This run uses the ASAP7 PDK with modified .lib files. The gates' delay, capacitance and power values were changed, so the results differ from those of the original ASAP7. The other PDK files (.lef, .gds, wire RC) are unchanged.

<file path="src/rtl/serial_receiver.sv">
// serial_receiver
//   Receive side of the serial line. Hunts for an alternating preamble
//   (1010...10), shifts in a 24-bit header, validates it, then descrambles
//   the payload (x^7+x^4+1 additive scrambler) and emits bytes MSB first.
//
// Ports
//   Clock        in   rising-edge system clock
//   Reset        in   asynchronous, active-low reset
//   Input        in   serial line bit, sampled every rising edge
//   Output_Data  out  [7:0]  last descrambled byte (held between strobes)
//   Output_Valid out  one-cycle strobe, Output_Data valid
//   Frame_Start  out  one-cycle strobe, header accepted
//   Frame_End    out  one-cycle strobe, coincides with the last byte's Output_Valid
//   Header_Error out  one-cycle strobe, header rejected
//   Rate         out  [3:0]  rate field of the last accepted header
//   Length       out  [11:0] byte count of the last accepted header
//   Error_Count  out  [7:0]  (only with RX_ERROR_COUNT_EN) saturating count of
//                     header rejects and late preamble alternation breaks
//
// Build option: define RX_ERROR_COUNT_EN to add Error_Count.
// Header layout assumes HEADER_LEN = 24:
//   [23:20] rate, [19] reserved(0), [18:7] length, [6] even parity over [23:7],
//   [5:0] tail(0).

module serial_receiver #(
  parameter int unsigned PREAMBLE_LEN   = 96,
  parameter int unsigned HEADER_LEN     = 24,
  parameter logic [6:0]  SCRAMBLER_SEED = 7'b1011101
) (
  input  logic        Clock,
  input  logic        Reset,
  input  logic        Input,
  output logic [7:0]  Output_Data,
  output logic        Output_Valid,
  output logic        Frame_Start,
  output logic        Frame_End,
  output logic        Header_Error,
  output logic [3:0]  Rate,
  output logic [11:0] Length
`ifdef RX_ERROR_COUNT_EN
  ,
  output logic [7:0]  Error_Count
`endif
);

  localparam int unsigned PCW = $clog2(PREAMBLE_LEN + 1);
  localparam int unsigned HCW = $clog2(HEADER_LEN);

  typedef enum logic [1:0] {
    ST_HUNT,
    ST_PREAMBLE,
    ST_HEADER,
    ST_DATA
  } state_t;

  state_t                state_q, state_d;
  logic [PCW-1:0]        pcnt_q, pcnt_d;
  logic [HCW-1:0]        hcnt_q, hcnt_d;
  logic [HEADER_LEN-2:0] hdr_q, hdr_d;
  logic [6:0]            scr_q, scr_d;
  logic [2:0]            bit_cnt_q, bit_cnt_d;
  logic [6:0]            shreg_q, shreg_d;
  logic [11:0]           byte_cnt_q, byte_cnt_d;
  logic [7:0]            data_q, data_d;
  logic                  valid_q, valid_d;
  logic                  fstart_q, fstart_d;
  logic                  fend_q, fend_d;
  logic                  herr_q, herr_d;
  logic [3:0]            rate_q, rate_d;
  logic [11:0]           len_q, len_d;

  logic [HEADER_LEN-1:0] hdr_full;
  logic                  hdr_ok;
  logic                  hdr_done;
  logic                  brk;
  logic                  scr_f;
  logic                  dbit;

  assign hdr_full = {hdr_q, Input};
  assign hdr_ok   = (^hdr_full[23:6] == 1'b0) && !hdr_full[19] &&
                    (hdr_full[5:0] == 6'd0) && (hdr_full[18:7] != 12'd0);
  assign hdr_done = (state_q == ST_HEADER) && (hcnt_q == HCW'(HEADER_LEN - 1));
  // Odd counts end on a 1, so the expected next bit is the complement of pcnt_q[0].
  assign brk      = (state_q == ST_PREAMBLE) && (Input == pcnt_q[0]);
  assign scr_f    = scr_q[6] ^ scr_q[3];
  assign dbit     = Input ^ scr_f;

`ifdef RX_ERROR_COUNT_EN
  logic [7:0] errcnt_q, errcnt_d;
  logic       err_inc;

  assign err_inc     = (brk && (pcnt_q >= PCW'(16))) || (hdr_done && !hdr_ok);
  assign Error_Count = errcnt_q;
`endif

  always_comb begin
    state_d    = state_q;
    pcnt_d     = pcnt_q;
    hcnt_d     = hcnt_q;
    hdr_d      = hdr_q;
    scr_d      = scr_q;
    bit_cnt_d  = bit_cnt_q;
    shreg_d    = shreg_q;
    byte_cnt_d = byte_cnt_q;
    data_d     = data_q;
    valid_d    = 1'b0;
    fstart_d   = 1'b0;
    fend_d     = 1'b0;
    herr_d     = 1'b0;
    rate_d     = rate_q;
    len_d      = len_q;
`ifdef RX_ERROR_COUNT_EN
    errcnt_d   = (err_inc && (errcnt_q != 8'hFF)) ? errcnt_q + 8'd1 : errcnt_q;
`endif

    case (state_q)
      ST_HUNT: begin
        if (Input) begin
          pcnt_d  = PCW'(1);
          state_d = ST_PREAMBLE;
        end
      end

      ST_PREAMBLE: begin
        if (!brk) begin
          pcnt_d = pcnt_q + PCW'(1);
          if (pcnt_q == PCW'(PREAMBLE_LEN - 1)) begin
            hcnt_d  = '0;
            state_d = ST_HEADER;
          end
        end else if (Input) begin
          // A repeated 1 may be the first bit of a fresh preamble.
          pcnt_d = PCW'(1);
        end else begin
          pcnt_d  = '0;
          state_d = ST_HUNT;
        end
      end

      ST_HEADER: begin
        hdr_d  = hdr_full[HEADER_LEN-2:0];
        hcnt_d = hcnt_q + HCW'(1);
        // The check uses the just-sampled 24th bit so the verdict strobes
        // in the following cycle and payload bit 1 lands in DATA.
        if (hdr_done) begin
          hcnt_d = '0;
          if (hdr_ok) begin
            rate_d     = hdr_full[23:20];
            len_d      = hdr_full[18:7];
            fstart_d   = 1'b1;
            scr_d      = SCRAMBLER_SEED;
            bit_cnt_d  = '0;
            byte_cnt_d = '0;
            state_d    = ST_DATA;
          end else begin
            herr_d  = 1'b1;
            state_d = ST_HUNT;
          end
        end
      end

      ST_DATA: begin
        scr_d     = {scr_q[5:0], scr_f};
        shreg_d   = {shreg_q[5:0], dbit};
        bit_cnt_d = bit_cnt_q + 3'd1;
        if (bit_cnt_q == 3'd7) begin
          data_d     = {shreg_q, dbit};
          valid_d    = 1'b1;
          byte_cnt_d = byte_cnt_q + 12'd1;
          // Compare before increment so Length=4095 ends without wrapping.
          if (byte_cnt_q + 12'd1 == len_q) begin
            fend_d  = 1'b1;
            state_d = ST_HUNT;
          end
        end
      end

      default: state_d = ST_HUNT;
    endcase
  end

  always_ff @(posedge Clock or negedge Reset) begin
    if (!Reset) begin
      state_q    <= ST_HUNT;
      pcnt_q     <= '0;
      hcnt_q     <= '0;
      hdr_q      <= '0;
      scr_q      <= SCRAMBLER_SEED;
      bit_cnt_q  <= '0;
      shreg_q    <= '0;
      byte_cnt_q <= '0;
      data_q     <= '0;
      valid_q    <= 1'b0;
      fstart_q   <= 1'b0;
      fend_q     <= 1'b0;
      herr_q     <= 1'b0;
      rate_q     <= '0;
      len_q      <= '0;
`ifdef RX_ERROR_COUNT_EN
      errcnt_q   <= '0;
`endif
    end else begin
      state_q    <= state_d;
      pcnt_q     <= pcnt_d;
      hcnt_q     <= hcnt_d;
      hdr_q      <= hdr_d;
      scr_q      <= scr_d;
      bit_cnt_q  <= bit_cnt_d;
      shreg_q    <= shreg_d;
      byte_cnt_q <= byte_cnt_d;
      data_q     <= data_d;
      valid_q    <= valid_d;
      fstart_q   <= fstart_d;
      fend_q     <= fend_d;
      herr_q     <= herr_d;
      rate_q     <= rate_d;
      len_q      <= len_d;
`ifdef RX_ERROR_COUNT_EN
      errcnt_q   <= errcnt_d;
`endif
    end
  end

  assign Output_Data  = data_q;
  assign Output_Valid = valid_q;
  assign Frame_Start  = fstart_q;
  assign Frame_End    = fend_q;
  assign Header_Error = herr_q;
  assign Rate         = rate_q;
  assign Length       = len_q;

endmodule

</file>
<file path="config.mk">
export PLATFORM = asap7
export DESIGN_NAME = serial_receiver
export DESIGN_NICKNAME = d
export VERILOG_FILES = /design/src/rtl/serial_receiver.sv
export SDC_FILE = /design/constraint.sdc
export NUM_CORES = 1
export LEC_CHECK = 0
export BC_NLDM_LIB_FILES = /design/modified/asap7sc7p5t_AO_RVT_FF_nldm_211120.lib /design/modified/asap7sc7p5t_INVBUF_RVT_FF_nldm_220122.lib /design/modified/asap7sc7p5t_OA_RVT_FF_nldm_211120.lib /design/modified/asap7sc7p5t_SIMPLE_RVT_FF_nldm_211120.lib /design/modified/asap7sc7p5t_SEQ_RVT_FF_nldm_220123.lib
export CORE_ASPECT_RATIO = 1.5
export CORE_MARGIN = 3
export CORE_UTILIZATION = 26
export CORNER = BC
export DETAILED_ROUTE_END_ITERATION = 8
export DONT_BUFFER_PORTS = 1
export GPL_TIMING_DRIVEN = 0
export SLEW_MARGIN = 20
export SYNTH_ARGS = -nofsm -noshare
export SYNTH_HDL_FRONTEND = slang
export SYNTH_SLANG_ARGS = --single-unit
</file>
<file path="constraint.sdc">
# times in ps, capacitances in fF
create_clock -name Clock -period 375 [get_ports Clock]
set_input_delay 37.5 -clock Clock [delete_from_list [all_inputs] [get_ports Clock]]
set_output_delay 37.5 -clock Clock [all_outputs]
set_load 2 [all_outputs]
</file>
<file path="asap7_excerpts/config.mk">
# From asap7/config.mk (excerpt)
# The design's config.mk overrides what is set with ?=.
export DONT_USE_CELLS          = *x1p*_ASAP7* *xp*_ASAP7*
export DONT_USE_CELLS          += SDF* ICG*
export MIN_ROUTING_LAYER       ?= M2
export MIN_CLK_ROUTING_LAYER   ?= M4
export MAX_ROUTING_LAYER       ?= M7
</file>
<file path="asap7_excerpts/tech.lef">
# From asap7/lef/asap7_tech_1x_201209.lef (excerpt)
LAYER M2
  TYPE ROUTING ;
  DIRECTION HORIZONTAL ;
  WIDTH 0.018 ;
  PITCH 0.045 0.036 ;
END M2
LAYER M3
  TYPE ROUTING ;
  DIRECTION VERTICAL ;
  PITCH 0.036 ;
  WIDTH 0.018 ;
END M3
LAYER M4
  TYPE ROUTING ;
  DIRECTION HORIZONTAL ;
  PITCH 0.048 ;
  WIDTH 0.024 ;
END M4
LAYER M5
  TYPE ROUTING ;
  DIRECTION VERTICAL ;
  PITCH 0.048 ;
  WIDTH 0.024 ;
END M5
LAYER M6
  TYPE ROUTING ;
  DIRECTION HORIZONTAL ;
  PITCH 0.064 ;
  WIDTH 0.032 ;
END M6
LAYER M7
  TYPE ROUTING ;
  DIRECTION VERTICAL ;
  PITCH 0.064 ;
  WIDTH 0.032 ;
  TYPE ROUTING ;
  DIRECTION VERTICAL ;
END M7
# From asap7/lef/asap7sc7p5t_28_R_1x_220121a.lef (excerpt)
SITE asap7sc7p5t
  CLASS CORE ;
  SIZE 0.054 BY 0.270 ;
END asap7sc7p5t
</file>
<file path="asap7_excerpts/setRC.tcl">
# From asap7/setRC.tcl (excerpt)
# kohm/um and fF/um, for estimates until the routed wires are extracted.
set_layer_rc -layer M2 -resistance 4.62311E-02 -capacitance 1.84542E-01
set_layer_rc -layer M3 -resistance 3.63251E-02 -capacitance 1.53955E-01
set_layer_rc -layer M4 -resistance 2.03083E-02 -capacitance 1.89434E-01
set_layer_rc -layer M5 -resistance 1.93005E-02 -capacitance 1.71593E-01
set_layer_rc -layer M6 -resistance 1.18619E-02 -capacitance 1.76146E-01
set_layer_rc -layer M7 -resistance 1.25311E-02 -capacitance 1.47030E-01
set_wire_rc -signal -resistance 3.23151E-02 -capacitance 1.73323E-01
set_wire_rc -clock -resistance 5.13971E-02 -capacitance 1.44549E-01
</file>
<file path="asap7_excerpts/modified/cells.lib">
/* modified .lib: these are not the original PDK's values */
/* An excerpt, not the whole library; the values are the modified ones that the flow read. Cells:
   for some kinds of gate, the type with the most instances after synthesis of run 1. It also covers
   part of the worst setup path after layout of run 1. Delay tables are given for some arcs of that
   path, cut to the rows and columns near its slews and loads. Of an arc's conditions, only those
   that set its delay on the path are kept. Further tables are examples, with their first few index
   points only. Units and nominal conditions, the same in each file, are given once. Other cells,
   attributes and tables are omitted. */
/* /design/modified/asap7sc7p5t_AO_RVT_FF_nldm_211120.lib (modified) */
library (asap7sc7p5t_AO_RVT_FF_nldm_211120) {
  delay_model : table_lookup;
  capacitive_load_unit (1,ff);
  leakage_power_unit : "1pW";
  time_unit : "1ps";
  voltage_unit : "1V";
  nom_voltage : 0.77;
  lu_table_template (delay_template_7x7_x1) {
    variable_1 : input_net_transition;
    variable_2 : total_output_net_capacitance;
  }
  power_lut_template (power_template_7x7_x1) {
    variable_1 : input_transition_time;
    variable_2 : total_output_net_capacitance;
  }
  cell (AOI21x1_ASAP7_75t_R) {
    area : 0.11664;
    leakage_power () {
      value : 100.183;
    }
    pin (Y) {
      direction : output;
      function : "(!A1 * !B) + (!A2 * !B)";
      max_capacitance : 23.04;
      timing () {
        related_pin : "A1";
        timing_sense : negative_unate;
        timing_type : combinational;
        cell_fall (delay_template_7x7_x1) {
          index_1 ("10, 20");
          index_2 ("0.36, 0.72, 1.44");
          values ( \
            "9.75416, 11.0739, 13.3181", \
            "12.1573, 13.8174, 16.8152" \
          );
        }
      }
      internal_power () {
        related_pin : "B";
        when : "(!A1 * !A2)";
        rise_power (power_template_7x7_x1) {
          index_1 ("5, 10");
          index_2 ("0.36, 0.72");
          values ( \
            "0.230608, 0.234003", \
            "0.226727, 0.228611" \
          );
        }
      }
    }
    pin (A1) {
      direction : input;
      capacitance : 1.12821;
    }
    pin (A2) {
      direction : input;
      capacitance : 0.991691;
    }
    pin (B) {
      direction : input;
      capacitance : 1.12987;
    }
  }
}
/* /design/modified/asap7sc7p5t_INVBUF_RVT_FF_nldm_220122.lib (modified) */
library (asap7sc7p5t_INVBUF_RVT_FF_nldm_211120) {
  lu_table_template (delay_template_7x7_x1) {
    variable_1 : input_net_transition;
    variable_2 : total_output_net_capacitance;
  }
  cell (BUFx2_ASAP7_75t_R) {
    area : 0.0729;
    leakage_power () {
      value : 134.817;
    }
    pin (Y) {
      direction : output;
      function : "A";
      max_capacitance : 92.16;
      timing () {
        related_pin : "A";
        timing_sense : positive_unate;
        timing_type : combinational;
        cell_rise (delay_template_7x7_x1) {
          index_1 ("5, 10, 20");
          index_2 ("1.44, 2.88, 5.76");
          values ( \
            "14.7579, 17.4177, 22.1339", \
            "16.5312, 19.1842, 23.9033", \
            "19.6739, 22.3102, 27.0174" \
          );
        }
      }
    }
    pin (A) {
      direction : input;
      capacitance : 0.709762;
    }
  }
  cell (INVx1_ASAP7_75t_R) {
    area : 0.04374;
    leakage_power () {
      value : 49.5766;
    }
    pin (Y) {
      direction : output;
      function : "!A";
      max_capacitance : 46.08;
      timing () {
        related_pin : "A";
        timing_sense : negative_unate;
        timing_type : combinational;
        cell_rise (delay_template_7x7_x1) {
          index_1 ("5, 10, 20");
          index_2 ("0.72, 1.44");
          values ( \
            "8.2369, 11.3689", \
            "10.5809, 14.0359", \
            "13.8981, 18.4874" \
          );
        }
      }
    }
    pin (A) {
      direction : input;
      capacitance : 0.827296;
    }
  }
}
/* /design/modified/asap7sc7p5t_OA_RVT_FF_nldm_211120.lib (modified) */
library (asap7sc7p5t_OA_RVT_FF_nldm_211120) {
  lu_table_template (delay_template_7x7_x1) {
    variable_1 : input_net_transition;
    variable_2 : total_output_net_capacitance;
  }
  cell (OA211x2_ASAP7_75t_R) {
    area : 0.11664;
    pin (Y) {
      direction : output;
      function : "(A1 * B * C) + (A2 * B * C)";
      max_capacitance : 92.16;
      timing () {
        related_pin : "C";
        timing_sense : positive_unate;
        timing_type : combinational;
        when : "(A1 * !A2 * B)";
        cell_rise (delay_template_7x7_x1) {
          index_1 ("20, 40, 80");
          index_2 ("1.44, 2.88, 5.76");
          values ( \
            "26.3418, 29.7236, 35.3495", \
            "28.83, 32.2822, 37.983", \
            "32.2395, 35.7572, 41.5727" \
          );
        }
      }
    }
    pin (A1) {
      direction : input;
      capacitance : 0.487049;
    }
    pin (A2) {
      direction : input;
      capacitance : 0.513377;
    }
    pin (B) {
      direction : input;
      capacitance : 0.393315;
    }
    pin (C) {
      direction : input;
      capacitance : 0.402535;
    }
  }
  cell (OA21x2_ASAP7_75t_R) {
    area : 0.10206;
    leakage_power () {
      value : 277.04;
    }
    pin (Y) {
      direction : output;
      function : "(A1 * B) + (A2 * B)";
      max_capacitance : 92.16;
    }
    pin (A1) {
      direction : input;
      capacitance : 0.556521;
    }
    pin (A2) {
      direction : input;
      capacitance : 0.583641;
    }
    pin (B) {
      direction : input;
      capacitance : 0.572689;
    }
  }
}
/* /design/modified/asap7sc7p5t_SIMPLE_RVT_FF_nldm_211120.lib (modified) */
library (asap7sc7p5t_SIMPLE_RVT_FF_nldm_250407) {
  lu_table_template (delay_template_7x7) {
    variable_1 : input_net_transition;
    variable_2 : total_output_net_capacitance;
  }
  power_lut_template (power_template_7x7) {
    variable_1 : input_transition_time;
    variable_2 : total_output_net_capacitance;
  }
  cell (AND2x2_ASAP7_75t_R) {
    area : 0.08748;
    cell_leakage_power : 143.482;
    leakage_power () {
      value : 143.482;
    }
    pin (Y) {
      direction : output;
      function : "(A * B)";
      max_capacitance : 92.16;
      timing () {
        related_pin : "A";
        timing_sense : positive_unate;
        timing_type : combinational;
        cell_rise (delay_template_7x7) {
          index_1 ("5, 10");
          index_2 ("1.44, 2.88, 5.76");
          values ( \
            "12.9006, 15.1096, 18.9201", \
            "13.7617, 15.9686, 19.774" \
          );
        }
      }
    }
    pin (A) {
      direction : input;
      capacitance : 0.475043;
    }
    pin (B) {
      direction : input;
      capacitance : 0.484689;
    }
  }
  cell (MAJx2_ASAP7_75t_R) {
    area : 0.13122;
    cell_leakage_power : 214.46;
    leakage_power () {
      value : 214.46;
    }
    pin (Y) {
      direction : output;
      function : "(A * B) + (A * C) + (B * C)";
      max_capacitance : 92.16;
      timing () {
        related_pin : "A";
        timing_sense : positive_unate;
        timing_type : combinational;
        cell_rise (delay_template_7x7) {
          index_1 ("5, 10, 20");
          index_2 ("1.44, 2.88");
          values ( \
            "19.4251, 22.4305", \
            "21.1134, 24.1141", \
            "24.453, 27.4448" \
          );
        }
      }
    }
    pin (A) {
      direction : input;
      capacitance : 0.574277;
    }
    pin (B) {
      direction : input;
      capacitance : 1.08811;
    }
    pin (C) {
      direction : input;
      capacitance : 0.937042;
    }
  }
  cell (NAND2x1_ASAP7_75t_R) {
    area : 0.08748;
    cell_leakage_power : 97.8506;
    leakage_power () {
      value : 97.8506;
    }
    pin (Y) {
      direction : output;
      function : "(!A) + (!B)";
      max_capacitance : 46.08;
      timing () {
        related_pin : "B";
        timing_sense : negative_unate;
        timing_type : combinational;
        cell_rise (delay_template_7x7) {
          index_1 ("20, 40");
          index_2 ("0.72, 1.44, 2.88");
          values ( \
            "14.1651, 18.1044, 24.3434", \
            "18.7949, 23.9559, 32.1464" \
          );
        }
      }
    }
    pin (A) {
      direction : input;
      capacitance : 0.895553;
    }
    pin (B) {
      direction : input;
      capacitance : 0.896856;
    }
  }
  cell (NOR2x1_ASAP7_75t_R) {
    area : 0.08748;
    cell_leakage_power : 52.2951;
    leakage_power () {
      value : 52.2951;
    }
    pin (Y) {
      direction : output;
      function : "(!A * !B)";
      max_capacitance : 46.08;
      timing () {
        related_pin : "A";
        timing_sense : negative_unate;
        timing_type : combinational;
        cell_rise (delay_template_7x7) {
          index_1 ("5, 10, 20");
          index_2 ("0.72, 1.44, 2.88");
          values ( \
            "7.48223, 9.5654, 13.6398", \
            "8.8262, 10.9759, 15.0707", \
            "10.5577, 13.1207, 17.6706" \
          );
        }
      }
    }
    pin (A) {
      direction : input;
      capacitance : 1.11123;
    }
    pin (B) {
      direction : input;
      capacitance : 1.12627;
    }
  }
  cell (OR3x1_ASAP7_75t_R) {
    area : 0.08748;
    cell_leakage_power : 83.7277;
    leakage_power () {
      value : 83.7277;
    }
    pin (Y) {
      direction : output;
      function : "(A) + (B) + (C)";
      max_capacitance : 46.08;
    }
    pin (A) {
      direction : input;
      capacitance : 0.555641;
    }
    pin (B) {
      direction : input;
      capacitance : 0.521209;
    }
    pin (C) {
      direction : input;
      capacitance : 0.549328;
    }
  }
  cell (OR5x1_ASAP7_75t_R) {
    area : 0.11664;
    pin (Y) {
      direction : output;
      function : "(A) + (B) + (C) + (D) + (E)";
      max_capacitance : 46.08;
      timing () {
        related_pin : "C";
        timing_sense : positive_unate;
        timing_type : combinational;
        cell_fall (delay_template_7x7) {
          index_1 ("10, 20, 40");
          index_2 ("1.44, 2.88, 5.76");
          values ( \
            "35.5506, 40.9599, 49.8799", \
            "37.4321, 42.8388, 51.7603", \
            "40.9189, 46.3644, 55.3229" \
          );
        }
      }
    }
    pin (A) {
      direction : input;
      capacitance : 0.482239;
    }
    pin (B) {
      direction : input;
      capacitance : 0.444106;
    }
    pin (C) {
      direction : input;
      capacitance : 0.442403;
    }
    pin (D) {
      direction : input;
      capacitance : 0.442748;
    }
    pin (E) {
      direction : input;
      capacitance : 0.477402;
    }
  }
  cell (TIEHIx1_ASAP7_75t_R) {
    area : 0.04374;
    cell_leakage_power : 1.52213;
    leakage_power () {
      value : 1.52213;
    }
    pin (H) {
      direction : output;
      function : "1";
    }
  }
  cell (XNOR2x2_ASAP7_75t_R) {
    area : 0.16038;
    cell_leakage_power : 230.004;
    leakage_power () {
      value : 230.004;
    }
    pin (Y) {
      direction : output;
      function : "(A * B) + (!A * !B)";
      max_capacitance : 92.16;
      timing () {
        related_pin : "A";
        timing_sense : non_unate;
        timing_type : combinational;
        cell_rise (delay_template_7x7) {
          index_1 ("5, 10");
          index_2 ("1.44, 2.88");
          values ( \
            "18.0397, 20.0123", \
            "19.0449, 21.0222" \
          );
        }
      }
      internal_power () {
        related_pin : "B";
        rise_power (power_template_7x7) {
          index_1 ("5, 10, 20");
          index_2 ("1.44, 2.88");
          values ( \
            "0.794381, 0.806918", \
            "0.786792, 0.798579", \
            "0.782192, 0.794214" \
          );
        }
      }
    }
    pin (A) {
      direction : input;
      capacitance : 0.887437;
    }
    pin (B) {
      direction : input;
      capacitance : 0.831759;
    }
  }
}
/* /design/modified/asap7sc7p5t_SEQ_RVT_FF_nldm_220123.lib (modified) */
library (asap7sc7p5t_SEQ_RVT_FF_nldm_220123) {
  lu_table_template (delay_template_7x7) {
    variable_1 : input_net_transition;
    variable_2 : total_output_net_capacitance;
  }
  power_lut_template (passive_power_template_7x1) {
    variable_1 : input_transition_time;
  }
  cell (DFFASRHQNx1_ASAP7_75t_R) {
    area : 0.37908;
    leakage_power () {
      value : 305.074;
    }
    pin (QN) {
      direction : output;
      function : "IQN";
      max_capacitance : 46.08;
      timing () {
        related_pin : "CLK";
        timing_sense : non_unate;
        timing_type : rising_edge;
        cell_fall (delay_template_7x7) {
          index_1 ("20, 40");
          index_2 ("5.76, 11.52");
          values ( \
            "68.0176, 85.414", \
            "72.6604, 90.0675" \
          );
        }
      }
    }
    pin (CLK) {
      direction : input;
      capacitance : 0.4629;
      internal_power () {
        when : "(!D * !RESETN * !SETN * !QN)";
        rise_power (passive_power_template_7x1) {
          index_1 ("5, 10");
          values ( \
            "0.3345, 0.32966" \
          );
        }
      }
    }
    pin (D) {
      direction : input;
      capacitance : 0.573555;
    }
    pin (RESETN) {
      direction : input;
      capacitance : 0.738676;
    }
    pin (SETN) {
      direction : input;
      capacitance : 1.0713;
    }
    ff (IQN,IQNN) {
      clear : "!SETN";
      clocked_on : "CLK";
      next_state : "!D";
      preset : "!RESETN";
    }
  }
}
</file>
# results with the modified .lib
* Word-level counts from Yosys, hierarchy flattened
Index checks and enable logic that the tools add are counted.
** Storage, ports and cells
- Flip-flop bits (word level) :: 94
- Output and inout port bits :: 28
** Cells by class
- Bitwise operators :: 3
- $add $sub $neg :: 4
- Equal/unequal tests :: 17
- Multiplexer cells :: 38
- Reductions and logical operators :: 20
** Operators by type and width (number)
- $mux 12 :: 3
- $mux 7 :: 4
- $pmux 7 s2 :: 2
- $pmux 12 s2 :: 1
- $reduce_xor 18->1 :: 1
- $mux 2 :: 8
- $mux 5 :: 3
- $add 12x1->12 const B :: 1
- $eq 12x12->1 :: 1
- $mux 1 :: 12
- $ne 2x2->1 const B :: 6
- $reduce_bool 12->1 :: 1
- $pmux 5 s2 :: 1
- $reduce_and 3->1 :: 3
- $pmux 2 s4 :: 1
- $add 7x1->7 const B :: 1
- $eq 7x7->1 const B :: 1
- $logic_not 6->1 :: 1
- $mux 3 :: 2
- $pmux 3 s2 :: 1
- $reduce_and 6->1 :: 1
- $reduce_bool 2->1 :: 3
- $add 5x1->5 const B :: 1
- $eq 5x5->1 const B :: 1
- 15 further kinds :: 22

* Longest topological paths before layout
Gate-level depths: netlist of run 1.
- Depth after elaboration :: 8
- Gate-level depth with buffers :: 10

* Worst setup path after synthesis of run 1
Ideal clock, no wire load.
- Path type :: register to register
- Start :: register byte_cnt_q[4]
- End :: register state_q[0]
- Path slack :: 86.6 ps
- Data arrival time :: 280.6 ps
- Path buffers :: 0
- Clock period less this slack :: 288.4 ps
- Required time :: 367.2 ps
- Cell stages (with the launch flop) :: 9
- Cells stage by stage :: DFFASRHQNx1 > OR4x2 > OR3x2 > OR4x1 > OA211x2 > OR5x1 > NAND2x1 > OA211x2 > AOI21x1
** On the way
- Word-level cells in the longest chain between the ends :: 4
** RTL lines
- start: declaration :: RTL line 63 : logic [11:0] byte_cnt_q, byte_cnt_d;
- start signal: assignment :: RTL line 210 : byte_cnt_q <= byte_cnt_d;
- $add 12x1->12 :: RTL line 171 : if (byte_cnt_q + 12'd1 == len_q) begin
- $eq 12x12->1 :: RTL line 171
- $ne 2x2->1 (no line)
- $reduce_and 6->1 (no line)
- end signal: assignment :: RTL line 203 : state_q <= state_d;
- end: declaration :: RTL line 56 : state_t state_q, state_d;
No other way between the ends.
A chain may end at the register's enable or synchronous reset.

* Final worst setup path of run 1
Same ends and word-level chain as after synthesis.

* The excerpt's cells in the synthesized netlist of run 1
** Cells by type
- DFFASRHQNx1 :: number 94, area of all instances 35.634 µm²
- INVx1 :: number 51, area of all instances 2.231 µm²
- AOI21x1 :: number 47, area of all instances 5.482 µm²
- AND2x2 :: number 32, area of all instances 2.799 µm²
- XNOR2x2 :: number 23, area of all instances 3.689 µm²
- OA21x2 :: number 21, area of all instances 2.143 µm²
- BUFx2 :: number 21, area of all instances 1.531 µm²
- NAND2x1 :: number 20, area of all instances 1.750 µm²
- OR3x1 :: number 19, area of all instances 1.662 µm²
- NOR2x1 :: number 10, area of all instances 0.875 µm²
- OA211x2 :: number 4, area of all instances 0.467 µm²
- OR5x1 :: number 4, area of all instances 0.467 µm²
- MAJx2 :: number 1, area of all instances 0.131 µm²
- TIEHIx1 :: number 1, area of all instances 0.044 µm²
- other types (23) :: number 140, area of all instances 15.921 µm²
- all cells :: number 488, area of all instances 74.825 µm²

* Slew, load and delay along the final worst setup path of run 1
With extracted wires. A load is pins plus wire; the timer also models wire resistance, so a delay can differ from the table's value at that load.
** Launch
- Path type :: register to register
- Clock arrival at the launching flip-flop :: 57.8 ps
** Arc by arc
- DFFASRHQNx1 :: timing arc CLK -> QN, edge in and out rise -> fall, wire delay to the input 0.0 ps, input slew 23.1 ps, output load 6.39 fF, arc delay 70.1 ps, output arrival 127.9 ps
- OR4x2 :: timing arc A -> Y, edge in and out fall -> fall, wire delay to the input 1.2 ps, input slew 50.6 ps, output load 4.51 fF, arc delay 47.8 ps, output arrival 176.9 ps
- OR3x2 :: timing arc B -> Y, edge in and out fall -> fall, wire delay to the input 0.5 ps, input slew 22.8 ps, output load 3.54 fF, arc delay 33.2 ps, output arrival 210.6 ps
- OR4x1 :: timing arc C -> Y, edge in and out fall -> fall, wire delay to the input 0.4 ps, input slew 16.9 ps, output load 0.54 fF, arc delay 27.7 ps, output arrival 238.7 ps
- OA211x2 :: timing arc C -> Y, edge in and out fall -> fall, wire delay to the input 0.1 ps, input slew 9.9 ps, output load 1.01 fF, arc delay 32.7 ps, output arrival 271.5 ps
- OR5x1 :: timing arc C -> Y, edge in and out fall -> fall, wire delay to the input 0.1 ps, input slew 11.8 ps, output load 3.53 fF, arc delay 42.8 ps, output arrival 314.5 ps
- NAND2x1 :: timing arc B -> Y, edge in and out fall -> rise, wire delay to the input 1.1 ps, input slew 28.7 ps, output load 0.61 fF, arc delay 15.5 ps, output arrival 331.1 ps
- OA211x2 :: timing arc C -> Y, edge in and out rise -> rise, wire delay to the input 0.1 ps, input slew 20.2 ps, output load 2.43 fF, arc delay 28.5 ps, output arrival 359.7 ps
- AOI21x1 :: timing arc A1 -> Y, edge in and out rise -> fall, wire delay to the input 0.3 ps, input slew 16.0 ps, output load 0.64 fF, arc delay 12.4 ps, output arrival 372.4 ps
** End of the path
- Data arrival time :: 372.4 ps
- Required time :: 429.7 ps
- Path slack :: 57.3 ps

# results with the modified .lib
==> results of run 1 <==
## cells in the mapped netlist (3+ instances only)
library cell / instances / area share
AO32x1: 4 / 0.0062
OR5x1: 4 / 0.0062
OA21x2: 21 / 0.029
OR4x1: 8 / 0.011
AO21x1: 21 / 0.025
NAND2x1: 20 / 0.023
INVx1: 51 / 0.030
OR3x1: 19 / 0.022
BUFx2: 21 / 0.020
AO22x1: 3 / 0.0053
BUFx3: 5 / 0.0058
AND4x1: 7 / 0.0095
NOR3x1: 3 / 0.0064
OA211x2: 4 / 0.0062
OAI21x1: 16 / 0.025
XNOR2x2: 23 / 0.049
OR2x2: 6 / 0.0070
AOI22x1: 5 / 0.0097
OA31x2: 6 / 0.018
AND3x1: 30 / 0.035
AND2x2: 32 / 0.037
AOI21x1: 47 / 0.073
NOR2x1: 10 / 0.012
XOR2x2: 8 / 0.017
DFFASRHQNx1: 94 / 0.48
AO221x1: 6 / 0.012
## power breakdown
group          internal, uW  switching [uW]  total [uW]
sequential              257            2.03         259
combinational          5.11            20.1        25.3
clock                  91.1             140         232
## layout make-up
cell class,count,area share
plain buffers,26,0.0229
clock buffers,13,0.0221
clock inverters,3,0.00356
inverters,53,0.0273
multi-input cells,314,0.405
flip-flops and latches,94,0.415
well taps,152,0.0516
tie cells,94,0.0479
repair buffers,4,0.00458
## layer usage
layer / part of all wire / GRT usage / wire length [microns] / vias up
M5: 0.025 / 0.0109 / 37 / 0
M6: 0 / 0 / 0 / 0
M1: - / - / - / 1790
M3: 0.54 / 0.0724 / 795 / 159
M7: 0 / 0 / 0 / -
M4: 0.076 / 0.0110 / 112 / 25
M2: 0.36 / 0.0686 / 530 / 2763
## through the flow
stage | hold slack (ps) | util | worst slack, ps | instances
finish | 5.86 | 0.303 | 57.3 | 753
global route | 2.82 | 0.303 | 53.0 | 753
CTS | 3.78 | 0.303 | 60.0 | 753
detailed placement | 26.2 | 0.294 | 61.9 | 733
global placement | 26.1 | 0.294 | 63.1 | 733
floorplan | 8.61 | - | 86.6 | 581
## cells by family (layout without fill, tap and decap cells)
family                   after synthesis  after routing  share of synthesized area
AO/OA/AOI/OAI                        135            135                      0.213
XOR/XNOR                              31             31                     0.0664
adder cells (fa/ha/maj)                1              1                    0.00175
buffers and inverters                 79             99                     0.0577
flip-flops                            94             94                      0.476
other                                  1             94                   0.000585
AND/OR/NAND/NOR                      147            147                      0.184
## worst min path at each step
stage	to	depth (start not counted)	slack, ps
2_1_floorplan	scr_q[0]	0	9
3_3_place_gp	hdr_q[12]	0	26
3_5_place_dp	hdr_q[10]	0	26
4_1_cts	pcnt_q[0]	2	4
5_1_grt	pcnt_q[0]	2	3
6_report	pcnt_q[0]	2	6
## flip-flops by register name (all words and copies together) (netlist names)
signal        flops
pcnt_q            7
Rate              4
shreg_q           7
hdr_q            23
Output_Valid      1
Frame_End         1
Frame_Start       1
state_q           2
Length           12
bit_cnt_q         3
Output_Data       8
Header_Error      1
byte_cnt_q       12
scr_q             7
hcnt_q            5
==> results.py, run 1 <==
metrics = {
    "floorplanning": {
        "core_area_sq_um": 284,
        "dieArea_sq_um": 532,
        "dieHeight_microns": 26.8,
        "die_w_microns": 19.9,
        "initial_core_util": 0.264,
        "pin_count": 31,
        "num_rows": 76,
    },
    "layout": {
        "fin_area_sq_um": 85.9,
        "fillCellCount": 1320,
        "syn_to_final_growth_pct": 14.8,
        "fin_nets": 599,
        "ff_latch_area_sq_um": 35.6,
        "diodes": 0,
        "layout.cells.most_common_list": "DFFASRHQNx1 (94), TIEHIx1 (94), INVx1 (51), AOI21x1 (47), AND2x2 (32)",
        "drive_above_1_share": 0.256,
        "multi_input_area_sq_um": 34.8,
    },
    "global_routing": {
        "grt_max_degree": 91,
        "grtUsageTotal": 0.0337,
        "first_global_vias": 4299,
        "grt_pass1_wl_mm": 2.29,
        "grt_overflow": 0,
    },
    "placed_design": {
        "port_buffers": 0,
        "placed_area_sq_um": 83.3,
        "place_hpwl_mm": 1.10,
        "gp_congestion": 0.531,
    },
    "sta": {
        "finalSetupViolCount": 0,
        "finalSetupTns_ps": 0,
        "max_freq_mhz": 3150,
        "period_share": 0.847,
        "final.min_clock_period_ps": 318,
        "fin_worst_skew_ps": 5.27,
        "worst_pin_slew_ps": 141,
        "finalMaxSlewViolations": 0,
        "rsz0062_at_grt": "no",
        "hold_viol": 0,
        "slew_headroom": 0.558,
    },
    "drt": {
        "vias": 4737,
        "vias_per_cell": 6.29,
        "drt_wl_total_mm": 1.48,
        "wl_per_cell_microns": 1.96,
        "ant_nets": 0,
        "first_iter_violations": 99,
        "drc": 0,
        "dr.pass1.iters": 4,
    },
    "pwr": {
        "ir_worst_vdd_uv": 1830,
        "power_density_nw_per_um2": 6000,
        "p_leak_uw": 0.0693,
        "power_uw": 516,
    },
    "clock_network": {
        "clock-sinks": 94,
        "clock_latency_ps": 60,
        "cts_root_buf": "BUFx4",
        "hold_buffers": 4,
        "path_clk_slew_ps": 25,
        "cts_tree": "done",
        "cts_buffers": 9,
        "h-tree-depth": 3,
        "cts_buffer_depth": 2,
        "postCtsSetupRepairBufs": 0,
    },
    "job": {
        "drv_cap": 0,
    },
    "worst_setup_path": {
        "worst-r2r-cell-count": 8,
        "startpoint": "byte_cnt_q[4]",
        "endpoint_kind": "flop",
        "critPathRequiredTime_ps": 430,
        "r2r-end": "state_q[0]",
        "path_depth": 8,
        "rr_startpoint": "byte_cnt_q[4]",
        "worstSetupPathType": "reg2reg",
        "slowest_stage": "DFFASRHQNx1",
        "critical_path.most_common_cell": "OA211x2",
        "cp-endpoint": "state_q[0]",
        "startpoint_type": "flop",
        "crit_arrival_ps": 372,
        "crit_family": "simple AND/OR/NAND/NOR gates",
        "path_cells": "OR4x2 > OR3x2 > OR4x1 > OA211x2 > OR5x1 > NAND2x1 > OA211x2 > AOI21x1",
        "max_stage_delay_ps": 70,
        "ff2ff_setup_slack_ps": 57,
        "crit_fanout": 7,
        "path_buf_inv": 0,
    },
    "logic_synthesis": {
        "synth_ff_type": "DFFASRHQNx1",
        "ys_async_sr_fraction": 1.00,
        "yosysWarnings": 1,
        "avgSynthCellArea_sq_um": 0.153,
        "ys_types": 37,
        "syn-cell-area_sq_um": 74.8,
        "synth_cells": 488,
        "ys_seq_area_frac": 0.476,
        "ys_ff_latch": 94,
    },
    "outcome": {
        "status": "completed",
    },
    "hold_path": {
        "hold_start": "Input",
        "hold_path.class": "in2reg",
    },
}
No activity file was read; power rests on OpenSTA's default activity.
==> run 2: changes to the inputs <==
==> constraint.sdc (replaced) <==
# times in ps, capacitances in fF
create_clock -name Clock -period 329 [get_ports Clock]
set_input_delay 32.9 -clock Clock [delete_from_list [all_inputs] [get_ports Clock]]
set_output_delay 32.9 -clock Clock [all_outputs]
set_load 2 [all_outputs]
# results with the modified .lib
==> run 2 against run 1 <==
Effect of this change: fmax grew 0.14%; wire length shrank 0.27%; utilization is essentially flat; count of clock-buffer cells in the layout is the same; sequential share of layout area is essentially flat; setup slack lost 46 ps; first-iteration DRC count grew 7.1%; clock power grew 13%; combinational power grew 15%; final area is essentially flat; cell count grew 0.13%; non-clock buffer count grew 1; critical path type unchanged; highest routed layer unchanged.
==> results.py, run 2 (synthesis gave the netlist of run 1 again) <==
metrics = {
    "floorplanning": {
        "initial_core_util": 0.264,
        "core_area_sq_um": 284,
        "dieArea_sq_um": 532,
        "die_w_microns": 19.9,
        "num_rows": 76,
        "dieHeight_microns": 26.8,
        "pin_count": 31,
    },
    "clock_network": {
        "h-tree-depth": 3,
        "cts_root_buf": "BUFx4",
        "cts_tree": "done",
        "postCtsSetupRepairBufs": 0,
        "clock-sinks": 94,
        "clock_latency_ps": 60,
        "hold_buffers": 5,
        "path_clk_slew_ps": 23,
        "cts_buffer_depth": 2,
        "cts_buffers": 9,
    },
    "placed_design": {
        "place_hpwl_mm": 1.10,
        "gp_congestion": 0.531,
        "dp.cells": 733,
        "port_buffers": 0,
    },
    "pwr": {
        "p_clk_frac": 0.448,
        "power_density_nw_per_um2": 6830,
        "p_sw_frac": 0.314,
        "p_sw_uw": 185,
        "p_seq_frac": 0.503,
        "p_leak_uw": 0.0693,
        "p_int_uw": 403,
        "ir_worst_vdd_uv": 2080,
        "comb_power_share": 0.049,
    },
    "global_routing": {
        "first_global_vias": 4311,
        "grtUsageTotal": 0.0337,
        "grt_overflow": 0,
        "grt_max_degree": 78,
        "grt_pass1_wl_mm": 2.29,
    },
    "worst_setup_path": {
        "rr_startpoint": "byte_cnt_q[4]",
        "ff2ff_setup_slack_ps": 12,
        "crit_arrival_ps": 372,
        "endpoint_kind": "flop",
        "r2r-end": "state_q[0]",
        "critPathRequiredTime_ps": 384,
        "crit_fanout": 7,
        "startpoint_type": "flop",
        "worst-r2r-cell-count": 8,
        "startpoint": "byte_cnt_q[4]",
        "worstSetupPathType": "reg2reg",
        "cp-endpoint": "state_q[0]",
    },
    "drt": {
        "ant_nets": 0,
        "first_iter_violations": 106,
        "vias": 4724,
        "vias_per_cell": 6.27,
        "drt_wl_total_mm": 1.47,
        "dr.pass1.iters": 4,
        "drc": 0,
        "wl_per_cell_microns": 1.95,
    },
    "sta": {
        "finalSetupTns_ps": 0,
        "slew_headroom": 0.532,
        "hold_ws_ps": 4.40,
        "finalSetupViolCount": 0,
        "worst_pin_slew_ps": 150,
        "finalMaxSlewViolations": 0,
        "rsz0062_at_grt": "no",
        "hold_viol": 0,
        "final.min_clock_period_ps": 317,
        "fin_worst_skew_ps": 5.51,
        "max_freq_mhz": 3150,
        "period_share": 0.964,
    },
    "job": {
        "drv_cap": 0,
    },
    "hold_path": {
        "hold_path.class": "in2async",
    },
    "layout": {
        "syn_to_final_growth_pct": 14.9,
        "multi_input_area_sq_um": 34.8,
        "diodes": 0,
        "drive_above_1_share": 0.257,
        "largest_reg_flops": 23,
        "stdcell_count": 754,
        "ff_latch_area_sq_um": 35.6,
        "fin_nets": 600,
        "fillCellCount": 1322,
        "layout.cells.most_common_list": "DFFASRHQNx1 (94), TIEHIx1 (94), INVx1 (51), AOI21x1 (47), AND2x2 (32)",
        "top_register": "hdr_q",
    },
    "outcome": {
        "status": "completed",
    },
}
## run 2: changes by cell type in the layout (fill, tap and decap cells not counted)
cell and change:
BUFx2 +1
## run 2: stage by stage
stage	util	setup WS [ps]	total power (uW)	cell area (sq um)
6_report	0.303	11.8	587	86.0
3_5_place_dp	0.294	15.9	324	83.3
2_1_floorplan	-	40.6	323	78.9
4_1_cts	0.303	14.0	592	86.0
3_3_place_gp	0.294	17.1	324	83.3
5_1_grt	0.303	6.95	607	86.0
## run 2: metal layers
metal  GRT usage  wire (microns)  vias to the layer above
M1             -               -                     1792
M2        0.0678             516                     2722
M6             0               0                        0
M5        0.0108              35                        0
M7             0               0                        -
M3        0.0730             793                      183
M4        0.0110             125                       27
## run 2: worst min path at each step
stage           from            end  cells after the start
3_5_place_dp   Reset      hdr_q[10]                      0
3_3_place_gp   Reset      hdr_q[12]                      0
4_1_cts        Reset  byte_cnt_q[7]                      3
2_1_floorplan  Reset       scr_q[0]                      0
6_report       Reset  byte_cnt_q[7]                      3
5_1_grt        Reset  byte_cnt_q[7]                      3
## run 2: area by class of cell
type                    instances  share of cell area
flip-flops and latches         94               0.414
multi-input cells             314               0.405
clock inverters                 3             0.00356
tie cells                      94              0.0478
repair buffers                  5             0.00543
plain buffers                  26              0.0229
inverters                      53              0.0273
clock buffers                  13              0.0220
well taps                     152              0.0515
## run 2: critical path: stages, from the launching register on
cell         delay (ps)
DFFASRHQNx1          70
OR4x2                48
OR3x2                33
OR4x1                28
OA211x2              33
OR5x1                43
NAND2x1              15
OA211x2              29
AOI21x1              13
## run 2: power by group through the flow
stage | combinational [uW] | sequential, uW | clock, uW
3_3_place_gp | 19.7 | 305 | 0
6_report | 29.0 | 295 | 263
4_1_cts | 29.3 | 295 | 268
5_1_grt | 31.8 | 296 | 280
3_5_place_dp | 19.8 | 305 | 0
2_1_floorplan | 18.5 | 304 | 0
==> run 3: changes to the inputs <==
--- a/config.mk
+++ b/config.mk
@@ -6,6 +6,7 @@
 export NUM_CORES = 1
 export LEC_CHECK = 0
 export BC_NLDM_LIB_FILES = /design/modified/asap7sc7p5t_AO_RVT_FF_nldm_211120.lib /design/modified/asap7sc7p5t_INVBUF_RVT_FF_nldm_220122.lib /design/modified/asap7sc7p5t_OA_RVT_FF_nldm_211120.lib /design/modified/asap7sc7p5t_SIMPLE_RVT_FF_nldm_211120.lib /design/modified/asap7sc7p5t_SEQ_RVT_FF_nldm_220123.lib
+export CAP_MARGIN = 30
 export CORE_ASPECT_RATIO = 1.5
 export CORE_MARGIN = 3
 export CORE_UTILIZATION = 26
@@ -13,6 +14,7 @@
 export DETAILED_ROUTE_END_ITERATION = 8
 export DONT_BUFFER_PORTS = 1
 export GPL_TIMING_DRIVEN = 0
+export HOLD_SLACK_MARGIN = 12.0
 export SLEW_MARGIN = 20
 export SYNTH_ARGS = -nofsm -noshare
 export SYNTH_HDL_FRONTEND = slang
# results with the modified .lib
==> run 3 against run 2 <==
Effect of this change: setup slack improved by 0.33 ps; non-clock buffer count rose by 2; sequential cell count did not move; critical path type unchanged.
==> results.py, run 3 (synthesis gave the netlist of run 1 again) <==
metrics = {
    "drt": {
        "wl_m4_microns": 115,
        "vias": 4742,
        "drc": 0,
        "first_iter_violations": 96,
        "ant_nets": 0,
        "drt_wl_total_mm": 1.48,
        "wl_m2_microns": 521,
        "wl_per_cell_microns": 1.96,
        "dr_wl_m3_microns": 811,
        "dr.pass1.iters": 4,
        "vias_per_cell": 6.27,
    },
    "hold_path": {
        "hold_path.class": "in2reg",
        "hold_depth": 3,
        "hold_end": "pcnt_q[0]",
        "hold_start": "Input",
    },
    "worst_setup_path": {
        "r2r-end": "state_q[0]",
        "ff2ff_setup_slack_ps": 12,
        "path_cells": "OR4x2 > OR3x2 > OR4x1 > OA211x2 > OR5x1 > NAND2x1 > OA211x2 > AOI21x1",
        "crit_family": "simple AND/OR/NAND/NOR gates",
        "rr_startpoint": "byte_cnt_q[4]",
        "critPathRequiredTime_ps": 384,
        "endpoint_kind": "flop",
        "slowest_stage": "DFFASRHQNx1",
        "worst-r2r-cell-count": 8,
        "critical_path.most_common_cell": "OA211x2",
        "path_buf_inv": 0,
        "crit_fanout": 7,
        "crit_arrival_ps": 372,
        "worstSetupPathType": "reg2reg",
        "max_stage_delay_ps": 70,
        "startpoint_type": "flop",
    },
    "floorplanning": {
        "die_w_microns": 19.9,
        "num_rows": 76,
        "initial_core_util": 0.264,
        "pin_count": 31,
        "core_area_sq_um": 284,
        "dieHeight_microns": 26.8,
        "dieArea_sq_um": 532,
    },
    "global_routing": {
        "first_global_vias": 4318,
        "grt_max_degree": 90,
        "grt_overflow": 0,
        "grt_pass1_wl_mm": 2.30,
        "grtUsageTotal": 0.0339,
    },
    "layout": {
        "drive_above_1_share": 0.260,
        "top_register": "hdr_q",
        "fillCellCount": 1322,
        "diodes": 0,
        "syn_to_final_growth_pct": 15.3,
        "largest_reg_flops": 23,
        "fin_nets": 602,
        "fin_area_sq_um": 86.2,
        "layout.cells.most_common_list": "DFFASRHQNx1 (94), TIEHIx1 (94), INVx1 (51), AOI21x1 (47), AND2x2 (32)",
    },
    "sta": {
        "max_freq_mhz": 3160,
        "finalSetupViolCount": 0,
        "hold_viol": 0,
        "fin_worst_skew_ps": 5.32,
        "final.min_clock_period_ps": 317,
        "fin_ws_ps": 12.1,
        "period_share": 0.963,
        "finalSetupTns_ps": 0,
        "finalMaxSlewViolations": 0,
        "slew_headroom": 0.596,
        "rsz0062_at_grt": "no",
        "hold_ws_ps": 15.3,
        "worst_pin_slew_ps": 129,
    },
    "clock_network": {
        "cts_buffers": 9,
        "clock_latency_ps": 60,
        "clock-sinks": 94,
        "cts_tree": "done",
        "path_clk_slew_ps": 25,
        "cts_root_buf": "BUFx4",
        "cts_buffer_depth": 2,
        "postCtsSetupRepairBufs": 0,
        "h-tree-depth": 3,
    },
    "pwr": {
        "comb_power_share": 0.051,
        "p_clk_frac": 0.448,
        "p_sw_frac": 0.316,
        "power_uw": 589,
        "p_leak_uw": 0.0696,
        "p_int_uw": 403,
        "power_density_nw_per_um2": 6830,
        "ir_worst_vdd_uv": 2070,
        "p_seq_frac": 0.501,
        "p_sw_uw": 186,
    },
    "placed_design": {
        "placed_area_sq_um": 83.3,
        "place_hpwl_mm": 1.10,
        "pre_cts_slack_ps": 15.9,
        "port_buffers": 0,
        "gp_congestion": 0.531,
    },
    "job": {
        "drv_cap": 0,
    },
    "outcome": {
        "status": "completed",
    },
}
run 3: changes by cell type in the layout (fill, tap and decap cells not counted), sizes merged:
cell	previous run	this run
BUF	44	46
run 3: cell type report:
| class | instances | area (sq um) | share of cell area |
|---|---|---|---|
| repair buffers | 7 | 0.714 | 0.00828 |
| flip-flops and latches | 94 | 35.6 | 0.413 |
| plain buffers | 26 | 1.97 | 0.0228 |
| clock inverters | 3 | 0.306 | 0.00355 |
| clock buffers | 13 | 1.90 | 0.0220 |
| well taps | 152 | 4.43 | 0.0514 |
| inverters | 53 | 2.35 | 0.0272 |
| multi-input cells | 314 | 34.8 | 0.404 |
| tie cells | 94 | 4.11 | 0.0477 |
run 3: worst register-to-register path, delay by kind of cell (launching register included):
kind | cells | stage delay [ps]
AND/OR/NAND/NOR | 5 | 170
AO/OA/AOI/OAI | 3 | 74
flip-flops | 1 | 70
run 3: worst max path at each step:
stage,start,to,cells past startpoint
final,byte_cnt_q[4],state_q[0],8
after global routing,byte_cnt_q[4],state_q[0],8
after CTS,byte_cnt_q[4],state_q[0],8
after detailed placement,byte_cnt_q[4],state_q[0],8
after global placement,byte_cnt_q[4],state_q[0],8
after floorplan,byte_cnt_q[4],state_q[0],8
run 3: power by group through the flow:
stage               Combinational, uW  Sequential, uW  Clock, uW
finish                           29.8             295        264
global route                     32.7             296        280
CTS                              30.3             295        268
detailed placement               19.8             305          0
global placement                 19.7             305          0
floorplan                        18.5             304          0
run 3: metrics by stage:
stage / utilization / std cells
after floorplan: - / 581
after global placement: 0.294 / 733
after detailed placement: 0.294 / 733
after CTS: 0.304 / 756
after global routing: 0.304 / 756
final: 0.304 / 756
run 3: repair_timing:
item / 4_1_cts / 5_1_grt
hold buffers: 7 / 0
hold endpoints to repair: 99 / 0
endpoints found under the setup margin: 0 / 0
run 3: layer usage:
layer  up-vias  GRT usage  part of all wire
M7           -          0                 0
M4          23     0.0110             0.077
M5           0     0.0108             0.024
M1        1796          -                 -
M3         156     0.0741              0.55
M2        2767     0.0679              0.35
M6           0          0                 0
